File: src/rtl/alu_nbits.sv
// Purpose: N-bit ALU with registered S/C/Z flags. It supports add, sub, and, or, xor, shl, shr and an optional multiply.
// Latency: single-cycle ops update at the accepting edge and assert done on the next cycle.
//          A multiply completes WIDTH edges after it is accepted.
// Backpressure: busy is high while a multiply runs. A start seen while busy is dropped.
//
// Parameter: WIDTH  operand/result width in bits (4..32)
// Ports:     clk, rst (async, active-high)
//            start, A, B, op  -- request; A/B/op are captured on the accepting edge
//            S, C, Z          -- registered result and flags; they hold until the next completion
//            busy, done       -- busy is high while a multiply runs; done pulses for one cycle per completion
// Option:    define ALU_NBITS_MUL_EN to build the shift-add multiplier for opcode 111.
//            Without it, opcode 111 completes in one cycle with S=0, C=0, Z=1.

module alu_nbits #(
  parameter int WIDTH = 8
) (
  input  logic             clk,
  input  logic             rst,
  input  logic             start,
  input  logic [WIDTH-1:0] A,
  input  logic [WIDTH-1:0] B,
  input  logic [2:0]       op,
  output logic [WIDTH-1:0] S,
  output logic             C,
  output logic             Z,
  output logic             busy,
  output logic             done
);

  // Single-cycle datapath, computed directly from the live inputs.
  // Sampling it at the accepting edge is what captures the operands.
  logic [WIDTH:0]   ext;
  logic [WIDTH-1:0] res_s;
  logic             res_c;

  always_comb begin
    ext   = '0;
    res_s = '0;
    res_c = 1'b0;
    case (op)
      3'b000: begin
        ext   = {1'b0, A} + {1'b0, B};
        res_s = ext[WIDTH-1:0];
        res_c = ext[WIDTH];
      end
      3'b001: begin
        // The extra MSB of the widened difference is the borrow (A < B).
        ext   = {1'b0, A} - {1'b0, B};
        res_s = ext[WIDTH-1:0];
        res_c = ext[WIDTH];
      end
      3'b010: res_s = A & B;
      3'b011: res_s = A | B;
      3'b100: res_s = A ^ B;
      3'b101: begin
        res_s = {A[WIDTH-2:0], 1'b0};
        res_c = A[WIDTH-1];
      end
      3'b110: begin
        res_s = {1'b0, A[WIDTH-1:1]};
        res_c = A[0];
      end
      default: begin
        // Opcode 111 in the single-cycle path yields zero (used when multiply is not built).
        res_s = '0;
        res_c = 1'b0;
      end
    endcase
  end

`ifdef ALU_NBITS_MUL_EN

  localparam int CW = $clog2(WIDTH + 1);

  typedef enum logic {IDLE, MUL} state_t;

  state_t             state;
  logic [CW-1:0]      cnt;
  logic [WIDTH-1:0]   mcand;
  logic [2*WIDTH-1:0] prod;
  logic [WIDTH:0]     psum;
  logic [2*WIDTH-1:0] prod_nxt;

  // Shift-add step. The upper half accumulates the multiplicand when the current multiplier bit (prod[0]) is set.
  // The whole register then shifts right, and the multiplier bits drain out of the low half.
  // After WIDTH steps prod holds A*B.
  always_comb begin
    psum     = {1'b0, prod[2*WIDTH-1:WIDTH]} + ({(WIDTH+1){prod[0]}} & {1'b0, mcand});
    prod_nxt = {psum, prod[WIDTH-1:1]};
  end

  always_ff @(posedge clk or posedge rst) begin
    if (rst) begin
      state <= IDLE;
      cnt   <= '0;
      mcand <= '0;
      prod  <= '0;
      S     <= '0;
      C     <= 1'b0;
      Z     <= 1'b0;
      busy  <= 1'b0;
      done  <= 1'b0;
    end else begin
      done <= 1'b0;
      case (state)
        IDLE: begin
          if (start) begin
            if (op == 3'b111) begin
              state <= MUL;
              busy  <= 1'b1;
              cnt   <= '0;
              mcand <= A;
              prod  <= {{WIDTH{1'b0}}, B};
            end else begin
              S    <= res_s;
              C    <= res_c;
              Z    <= (res_s == '0);
              done <= 1'b1;
            end
          end
        end
        MUL: begin
          // A start seen in this state is dropped, including on the completing edge.
          prod <= prod_nxt;
          if (cnt == CW'(WIDTH - 1)) begin
            state <= IDLE;
            busy  <= 1'b0;
            cnt   <= '0;
            S     <= prod_nxt[WIDTH-1:0];
            C     <= |prod_nxt[2*WIDTH-1:WIDTH];
            Z     <= (prod_nxt[WIDTH-1:0] == '0);
            done  <= 1'b1;
          end else begin
            cnt <= cnt + CW'(1);
          end
        end
        default: state <= IDLE;
      endcase
    end
  end

`else

  // No multi-cycle operations exist in this build.
  assign busy = 1'b0;

  always_ff @(posedge clk or posedge rst) begin
    if (rst) begin
      S    <= '0;
      C    <= 1'b0;
      Z    <= 1'b0;
      done <= 1'b0;
    end else begin
      done <= 1'b0;
      if (start) begin
        S    <= res_s;
        C    <= res_c;
        Z    <= (res_s == '0);
        done <= 1'b1;
      end
    end
  end

`endif

endmodule

File: config.mk
export PLATFORM = ihp-sg13g2
export DESIGN_NAME = alu_nbits
export DESIGN_NICKNAME = d
export VERILOG_FILES = /design/src/rtl/alu_nbits.sv
export SDC_FILE = /design/constraint.sdc
export NUM_CORES = 1
export LEC_CHECK = 0
export ABC_CLOCK_PERIOD_IN_PS = 1900
export BUFFER_PORTS_ARGS = -buffer_cell sg13g2_buf_2
export CAP_MARGIN = 10
export CORE_MARGIN = 25
export CORE_UTILIZATION = 50
export DETAILED_ROUTE_END_ITERATION = 8
export PLACE_DENSITY_LB_ADDON = 0.25
export REMOVE_ABC_BUFFERS = 1
export SYNTH_ARGS = -nofsm -noshare
export SYNTH_HDL_FRONTEND = slang
export SYNTH_SLANG_ARGS = --single-unit
File: constraint.sdc
create_clock -name clk -period 1.9 [get_ports clk]
set_input_delay 0.095 -clock clk [delete_from_list [all_inputs] [get_ports clk]]
set_output_delay 0.095 -clock clk [all_outputs]
set_load 0.1 [all_outputs]
==> results.sh, run 1 <==
export IMPL_die_x_um=125
export IMPL_p_sw_share_pct=37.0
export IMPL_syn_inst=238
export IMPL_gp_congestion=0.506
export IMPL_vias=1787
export IMPL_grt_util_all_layers_pct=5.35
export IMPL_p_leak_uw=0.147
export IMPL_first_pass_iters=4
export IMPL_start_util_pct=53.0
export IMPL_clk_latency_ps=170
export IMPL_finalMaxSlewViolations=0
export IMPL_max_freq_mhz=638
export IMPL_finalSetupTns_ps=0
export IMPL_drv_fanout=0
export IMPL_ctsLongestPathBuffers=2
export IMPL_worst_pin_slew_ps=347
export IMPL_worstPathArrival_ps=1620
export IMPL_critPathMaxFanout=8
export IMPL_row_count=19
export IMPL_slowest_delay_ps=270
export IMPL_taps=0
export IMPL_die_h_um=125
export IMPL_p_switching_uw=310
export IMPL_setup_viol=0
export IMPL_clkPwrFrac_pct=12.5
export IMPL_wire_per_inst_um=22.5
export IMPL_grt_pass1_wl_um=10100
export IMPL_syn_to_final_growth_pct=10.1
export IMPL_core_area_mm2=0.00534
export IMPL_period_needed_ps=1570
export IMPL_finalInstanceArea_mm2=0.00312
export IMPL_slew_headroom_pct=86.1
export IMPL_cts_buffers=3
export IMPL_dp_hpwl_um=5080
export IMPL_status="completed"
export IMPL_dpl_instance_area_mm2=0.00307
export IMPL_viasPerCell=6.45
export IMPL_drtAntennaViolNets=0
export IMPL_startpoint_type="input pin"
export IMPL_final_nets=300
export IMPL_end_kind="flip-flop"
export IMPL_fillers=335
export IMPL_wl_metal2_um=3180
export IMPL_netlist_cell_type_count=31
export IMPL_grt_pass1_vias=1763
export IMPL_post_route_drc_count=0
export IMPL_die_area_mm2=0.0157
export IMPL_drive_gt1_share_pct=15.5
export IMPL_rsz0062_at_grt="no"
export IMPL_final_setup_worst_slack_ps=332
export IMPL_hold_buffers=0
export IMPL_grt_overflow=0
export IMPL_antennaDiodeCount=0
export IMPL_cts_htree_levels=1
export IMPL_syn_cell_area_mm2=0.00283
export IMPL_crit_chain="buf_2 -> nor2b_1 -> nor2_1 -> a221oi_1 -> a221oi_1 -> a221oi_1 -> mux2_1 -> a21o_1 -> nor3_1 -> a21o_1"
export IMPL_skew_ps=0
export IMPL_total_power_uw=836
export IMPL_drt_total_wl_um=6220
export IMPL_p_int_uw=527
export IMPL_p_comb_share_pct=44.9
export IMPL_ir_drop_mv=1.24
export IMPL_worstPathRequired_ps=1960
export IMPL_timing_hold_ws_ps=103
export IMPL_cts_sinks=11
export IMPL_ys_flop_type="dfrbpq_1"
export IMPL_io_pins=34
export IMPL_clock_root_buffer="buf_4"
export IMPL_syn_area_per_cell_um2=11.9
export IMPL_clk_pin_slew_ps=40
export IMPL_hold_class="input pin to flip-flop"
export IMPL_drt_initial_drc_count=143
export IMPL_p_seq_share_pct=42.5
export IMPL_powerDensity_mw_per_mm2=268
export IMPL_wl_metal4_um=157
export IMPL_place_worst_setup_slack_ps=175
export IMPL_yosys_warnings=1
export IMPL_wl_metal3_um=2880
export IMPL_ys_seq_elements=11
export IMPL_grt_antenna_before_repair=0
export IMPL_finalHoldViolCount=0
export IMPL_cts_tree="done"
export IMPL_post_cts_repair_setup_buffers=0
export IMPL_crit_top_cell="a221oi_1"
export IMPL_cts_resized=0
export IMPL_crit_slowest_cell="a221oi_1"
export IMPL_path_class="input pin to flip-flop"
export IMPL_ys_seq_area_share_pct=19.0
export IMPL_grt_max_degree=9
export IMPL_fin_crit_sh_pct=82.5
export IMPL_max_cap_viol_count=0
export IMPL_io_buffer_count=32
[stage by stage]
step           utilization, %  instances
4_1_cts                  58.4        277
5_1_grt                  58.4        277
6_report                 58.4        277
2_1_floorplan               -        221
3_5_place_dp             57.5        273
3_3_place_gp             57.5        273
[power by group through the flow]
stage | Combinational, uW | Sequential [uW] | Clock (uW)
floorplan | 155 | 465 | 0
finish | 376 | 355 | 105
detailed placement | 373 | 360 | 0
global placement | 372 | 358 | 0
global route | 406 | 358 | 120
CTS | 374 | 356 | 106
[cells by family (layout without fill, tap and decap cells)]
| logic type | after synthesis | count (layout) | share of synthesized area [%] |
|---|---|---|---|
| simple gates | 94 | 94 | 29.5 |
| xor+xnor | 14 | 14 | 7.17 |
| other cells | 1 | 1 | 0.256 |
| buf+inv | 32 | 71 | 9.99 |
| flops | 11 | 11 | 19.0 |
| compound gates | 78 | 78 | 28.9 |
| mux | 8 | 8 | 5.25 |
[flip-flops by register name (all words and copies together) (netlist names)]
signal	cells
S	8
C	1
Z	1
done	1
[synth_stat cells, types with 4 or more instances]
| master | number | area [um2] |
|---|---|---|
| a21o_1 | 5 | 63.5 |
| a21oi_1 | 14 | 127 |
| a221oi_1 | 13 | 189 |
| a22oi_1 | 12 | 130 |
| and2_1 | 4 | 36.3 |
| and3_1 | 4 | 50.8 |
| buf_1 | 10 | 72.6 |
| buf_4 | 4 | 58.1 |
| dfrbpq_1 | 11 | 539 |
| inv_1 | 15 | 81.6 |
| mux2_1 | 6 | 109 |
| nand2_1 | 25 | 181 |
| nand2b_1 | 6 | 54.4 |
| nand3_1 | 6 | 54.4 |
| nor2_1 | 23 | 167 |
| nor2b_1 | 7 | 63.5 |
| nor3_1 | 4 | 36.3 |
| o21ai_1 | 34 | 308 |
| xnor2_1 | 8 | 116 |
| xor2_1 | 6 | 87.1 |
[placed cells by master, fill, tap and decap left out]
master and count:
a21o_1 5, a21oi_1 14, a221oi_1 13, a22oi_1 12, and2_1 4, and3_1 4, and4_1 1, buf_1 18
buf_2 34, buf_4 3, dfrbpq_1 11, inv_1 16, mux2_1 6, mux2_2 2, nand2_1 25, nand2_2 1
nand2b_1 6, nand2b_2 1, nand3_1 6, nand3b_1 3, nand4_1 3, nor2_1 23, nor2b_1 7, nor3_1 4
nor3_2 2, o21ai_1 34, or2_1 2, or4_1 2, tielo 1, xnor2_1 8, xor2_1 6
[path summary, 6_finish.rpt]
check | slack, ps | to | cells past startpoint | startpoint
min | 100 | S[7] | 2 | start
min reg2reg | 300 | C | 2 | C
max | 330 | Z | 10 | A[2]
max reg2reg | 1400 | Z | 2 | Z
min in group asynchronous | 190 | S[0] | 2 | rst
max in group asynchronous | 1440 | S[2] | 3 | rst
[area by class of cell]
cell class	instances	area (um2)	area share, %
Clock inverter	1	5.44	0.174
Sequential cell	11	539	17.3
Inverter	15	81.6	2.62
Clock buffer	3	43.5	1.40
Tie cell	1	7.26	0.233
Timing Repair Buffer	52	439	14.1
Multi-Input combinational cell	194	2000	64.2
[routing by layer]
layer	track usage, %	up-vias	part of all wire [%]
Metal1	-	932	-
Metal4	0	0	2.5
Metal3	8.26	39	46
Metal2	13.8	816	51
Metal5	0	-	0
[critical path, delay by kind of cell]
family	cells	cell delay, ps
AOI/OAI and AO/OA	5	930
and+or+nand+nor	3	290
muxes	1	220
buffers and inverters	1	90
Power figures use the tool's default switching activity.
==> run 2, diff against run 1 <==
- ABC_CLOCK_PERIOD_IN_PS: 1900 -> 1550
- clock period: 1.9 -> 1.55 ns (I/O delays scaled with it)
==> results.sh, run 2 (synthesis results as in run 1) <==
export IMPL_io_buffer_count=32
export IMPL_start_util_pct=53.0
export IMPL_drv_fanout=0
export IMPL_r2r_slack_ps=1060
export IMPL_dp_hpwl_um=5390
export IMPL_drt_total_wl_um=6440
export IMPL_status="completed"
export IMPL_grt_pass1_vias=1864
export IMPL_cts_buffers=3
export IMPL_setup_viol=0
export IMPL_cp_endpoint="Z"
export IMPL_cts_tree="done"
export IMPL_grt_antenna_before_repair=0
export IMPL_die_x_um=125
export IMPL_grt_util_all_layers_pct=5.60
export IMPL_syn_to_final_growth_pct=19.8
export IMPL_path_class="input pin to flip-flop"
export IMPL_period_needed_ps=1430
export IMPL_ff2ff_path_depth=2
export IMPL_crit_slowest_cell="a221oi_1"
export IMPL_final_setup_worst_slack_ps=124
export IMPL_finalInstanceArea_mm2=0.00340
export IMPL_startpoint_type="input pin"
export IMPL_final_cell_mix="buf_1, buf_2, o21ai_1"
export IMPL_r2r_end="Z"
export IMPL_clk_pin_slew_ps=40
export IMPL_worstPathArrival_ps=1480
export IMPL_worst_pin_slew_ps=263
export IMPL_p_leak_uw=0.132
export IMPL_taps=0
export IMPL_cts_sinks=11
export IMPL_io_pins=34
export IMPL_crit_chain="buf_2 -> nor2b_1 -> nor2_1 -> a221oi_1 -> buf_2 -> o21ai_1 -> a221oi_1 -> buf_1 -> o21ai_1 -> a221oi_1 -> a21o_1"
export IMPL_critPathTopFamily="compound AO/OA/AOI/OAI gates"
export IMPL_clock_root_buffer="buf_4"
export IMPL_hold_class="input pin to asynchronous set/reset pin"
export IMPL_grt_pass1_wl_um=10700
export IMPL_r2r_start="Z"
export IMPL_finalMaxSlewViolations=0
export IMPL_max_cap_viol_count=0
export IMPL_wire_per_inst_um=20.7
export IMPL_crit_buf_inv=3
export IMPL_clk_latency_ps=170
export IMPL_drtAntennaViolNets=0
export IMPL_skew_ps=0
export IMPL_path_depth=11
export IMPL_drt_initial_drc_count=127
export IMPL_core_area_mm2=0.00534
export IMPL_cts_htree_levels=1
export IMPL_ir_drop_mv=1.74
export IMPL_hold_buffers=0
export IMPL_die_h_um=125
export IMPL_finalHoldViolCount=0
export IMPL_finalSetupTns_ps=0
export IMPL_final_nets=334
export IMPL_largest_reg_flops=8
export IMPL_gp_congestion=0.508
export IMPL_crit_top_cell="a221oi_1"
export IMPL_antennaDiodeCount=0
export IMPL_die_area_mm2=0.0157
export IMPL_slowest_delay_ps=230
export IMPL_regMostFlops="S"
export IMPL_worstPathRequired_ps=1600
export IMPL_fin_crit_sh_pct=92.0
export IMPL_rsz0062_at_grt="no"
export IMPL_grt_overflow=0
export IMPL_post_route_drc_count=0
export IMPL_slew_headroom_pct=89.5
export IMPL_ctsLongestPathBuffers=2
export IMPL_vias=1874
export IMPL_layout_commonest_cell="buf_1"
export IMPL_dpl_instance_area_mm2=0.00333
export IMPL_critPathMaxFanout=4
export IMPL_powerDensity_mw_per_mm2=310
export IMPL_end_kind="flip-flop"
export IMPL_viasPerCell=6.03
export IMPL_first_pass_iters=4
export IMPL_row_count=19
export IMPL_drive_gt1_share_pct=15.4
export IMPL_grt_max_degree=9
export IMPL_place_worst_setup_slack_ps=-50.1
export IMPL_max_freq_mhz=701
export IMPL_critPathLaunch="A[2]"
run 2: cell types whose count changed in the layout (fill, tap and decap cells not counted), sizes merged:
| cell | delta |
|---|---|
| buf | +34 |
run 2: worst min-delay path by stage:
stage	start	to	cells past startpoint
after floorplan	start	done	0
after global placement	C	C	2
after CTS	rst	S[1]	2
after detailed placement	S[5]	S[5]	2
after global routing	rst	S[0]	2
final	rst	S[1]	2
run 2: power breakdown:
part,switching [uW],internal (uW)
Clock,55.9,72.9
Combinational,321,169
Sequential,11.1,425
Total,388,666
run 2: area by class of cell:
class / instances / area [um2]
timing repair buffer: 86 / 708
inverter: 15 / 81.6
clock buffer: 3 / 43.5
fill: 336 / 1950
multi-input combinational: 194 / 2010
sequential: 11 / 539
clock inverter: 1 / 5.44
tie: 1 / 7.26
run 2: through the flow:
| stage | hold WS [ps] | power, uW | cells | utilization (%) |
|---|---|---|---|---|
| detailed placement | 289 | 925 | 306 | 62.3 |
| finish | 166 | 1050 | 311 | 63.6 |
| global placement | 285 | 918 | 306 | 62.3 |
| global route | 165 | 1120 | 311 | 63.6 |
| CTS | 167 | 1050 | 310 | 63.3 |
| floorplan | 110 | 760 | 221 | - |
run 2: repair_timing:
item                       in CTS  in global routing
setup buffers                   0                  1
gates resized for setup         0                  2
setup endpoints to repair       0                  1
run 2: per-layer routing:
| metal | wire (um) | share of wire (%) | global-route usage, % | up-vias |
|---|---|---|---|---|
| Metal5 | 0 | 0 | 0 | - |
| Metal4 | 231 | 3.6 | 0.148 | 0 |
| Metal3 | 2700 | 42 | 8.24 | 59 |
| Metal2 | 3510 | 54 | 14.8 | 813 |
| Metal1 | - | - | - | 1002 |
==> run 3, diff against run 2 <==
- CORE_UTILIZATION: 50 -> 30
==> results.sh, run 3 (synthesis results as in run 1) <==
export IMPL_drt_initial_drc_count=87
export IMPL_multi_input_area_mm2=0.00201
export IMPL_clk_latency_ps=170
export IMPL_wire_per_inst_um=21.9
export IMPL_worstPathArrival_ps=1470
export IMPL_crit_chain="buf_2 -> nand2b_2 -> nand2_2 -> a221oi_1 -> buf_2 -> a221oi_1 -> a221oi_1 -> buf_2 -> mux2_1 -> a21o_1 -> nor3_1 -> a21o_1"
export IMPL_largest_reg_flops=8
export IMPL_crit_slowest_cell="a221oi_1"
export IMPL_core_area_mm2=0.00912
export IMPL_grt_max_degree=9
export IMPL_p_leak_uw=0.366
export IMPL_ir_drop_mv=3.17
export IMPL_skew_ps=0
export IMPL_final_setup_worst_slack_ps=134
export IMPL_path_class="input pin to flip-flop"
export IMPL_finalMaxSlewViolations=0
export IMPL_gp_congestion=0.503
export IMPL_finalHoldViolCount=0
export IMPL_hold_class="input pin to asynchronous set/reset pin"
export IMPL_syn_to_final_growth_pct=22.0
export IMPL_startpoint_type="input pin"
export IMPL_layout_commonest_cell="buf_1"
export IMPL_cts_tree="done"
export IMPL_cts_buffers=3
export IMPL_die_area_mm2=0.0217
export IMPL_worstPathRequired_ps=1600
export IMPL_drv_fanout=0
export IMPL_vias=1853
export IMPL_hold_buffers=0
export IMPL_die_x_um=147
export IMPL_fillers=621
export IMPL_drtAntennaViolNets=0
export IMPL_status="completed"
export IMPL_final_nets=331
export IMPL_post_route_drc_count=0
export IMPL_grt_util_all_layers_pct=4.21
export IMPL_grt_pass1_vias=1940
export IMPL_critPathTopFamily="compound AO/OA/AOI/OAI gates"
export IMPL_max_freq_mhz=706
export IMPL_place_worst_setup_slack_ps=-85.2
export IMPL_worst_pin_slew_ps=270
export IMPL_regMostFlops="S"
export IMPL_taps=0
export IMPL_end_kind="flip-flop"
export IMPL_grt_overflow=0
export IMPL_ctsLongestPathBuffers=2
export IMPL_clk_pin_slew_ps=40
export IMPL_cts_sinks=11
export IMPL_viasPerCell=6.02
export IMPL_slowest_delay_ps=170
export IMPL_crit_buf_inv=3
export IMPL_setup_viol=0
export IMPL_die_h_um=147
export IMPL_critPathMaxFanout=3
export IMPL_rsz0062_at_grt="no"
export IMPL_dp_hpwl_um=5660
export IMPL_final_cell_mix="buf_1, buf_2, o21ai_1"
export IMPL_start_util_pct=31.1
export IMPL_drive_gt1_share_pct=16.9
export IMPL_max_cap_viol_count=0
export IMPL_cts_htree_levels=1
export IMPL_drt_total_wl_um=6740
export IMPL_fin_util_pct=37.9
export IMPL_io_pins=34
export IMPL_grt_antenna_before_repair=0
export IMPL_io_buffer_count=32
export IMPL_first_pass_iters=4
export IMPL_grt_pass1_wl_um=11100
export IMPL_period_needed_ps=1420
export IMPL_antennaDiodeCount=0
export IMPL_row_count=25
export IMPL_clock_root_buffer="buf_4"
export IMPL_powerDensity_mw_per_mm2=308
export IMPL_slew_headroom_pct=89.2
export IMPL_fin_crit_sh_pct=91.3
export IMPL_seqCellArea_um2=539
==> run 3: cell types whose count changed in the layout (fill, tap and decap cells not counted), sizes merged <==
cell and delta:
buf -3
==> run 3: worst paths after layout <==
path | depth (start not counted) | startpoint | endpoint | slack, ps
setup / recovery | 12 | A[0] | Z | 130
max in group asynchronous | 3 | rst | S[4] | 1100
min in group clk | 3 | start | S[0] | 180
setup reg to reg | 2 | Z | Z | 1070
hold reg to reg | 2 | C | C | 300
hold / removal | 2 | rst | S[1] | 170
==> run 3: final cells by class <==
| type | instances | share of cell area, % |
|---|---|---|
| clock buffers | 3 | 1.26 |
| clock inverters | 1 | 0.157 |
| flip-flops and latches | 11 | 15.6 |
| repair buffers | 83 | 22.3 |
| multi-input cells | 194 | 58.1 |
| tie cells | 1 | 0.210 |
| inverters | 15 | 2.36 |
==> run 3: routing by layer <==
metal	wire length (um)	GRT usage, %
Metal2	3500	10.1
Metal4	89	0
Metal5	0	0
Metal3	3150	7.08
==> run 3: timing repair <==
action | CTS | global route
setup buffers | 0 | 2
gates resized for setup | 0 | 11
setup endpoints to repair | 0 | 4
endpoints found under the hold margin | 0 | 0
==> run 3: metrics by stage <==
step                hold slack (ps)  cells  total power [uW]  setup TNS, ps  instance area, um2
floorplan                       110    221               760              0                2630
global placement                286    302               926          -91.6                3300
detailed placement              290    302               926           -190                3300
CTS                             167    306              1060              0                3350
global route                    171    308              1130              0                3460
finish                          165    308              1070              0                3460
==> run 3: where the power goes <==
group	internal, uW	switching (uW)
Clock	72.9	56.2
Combinational	180	321
Sequential	425	11.4
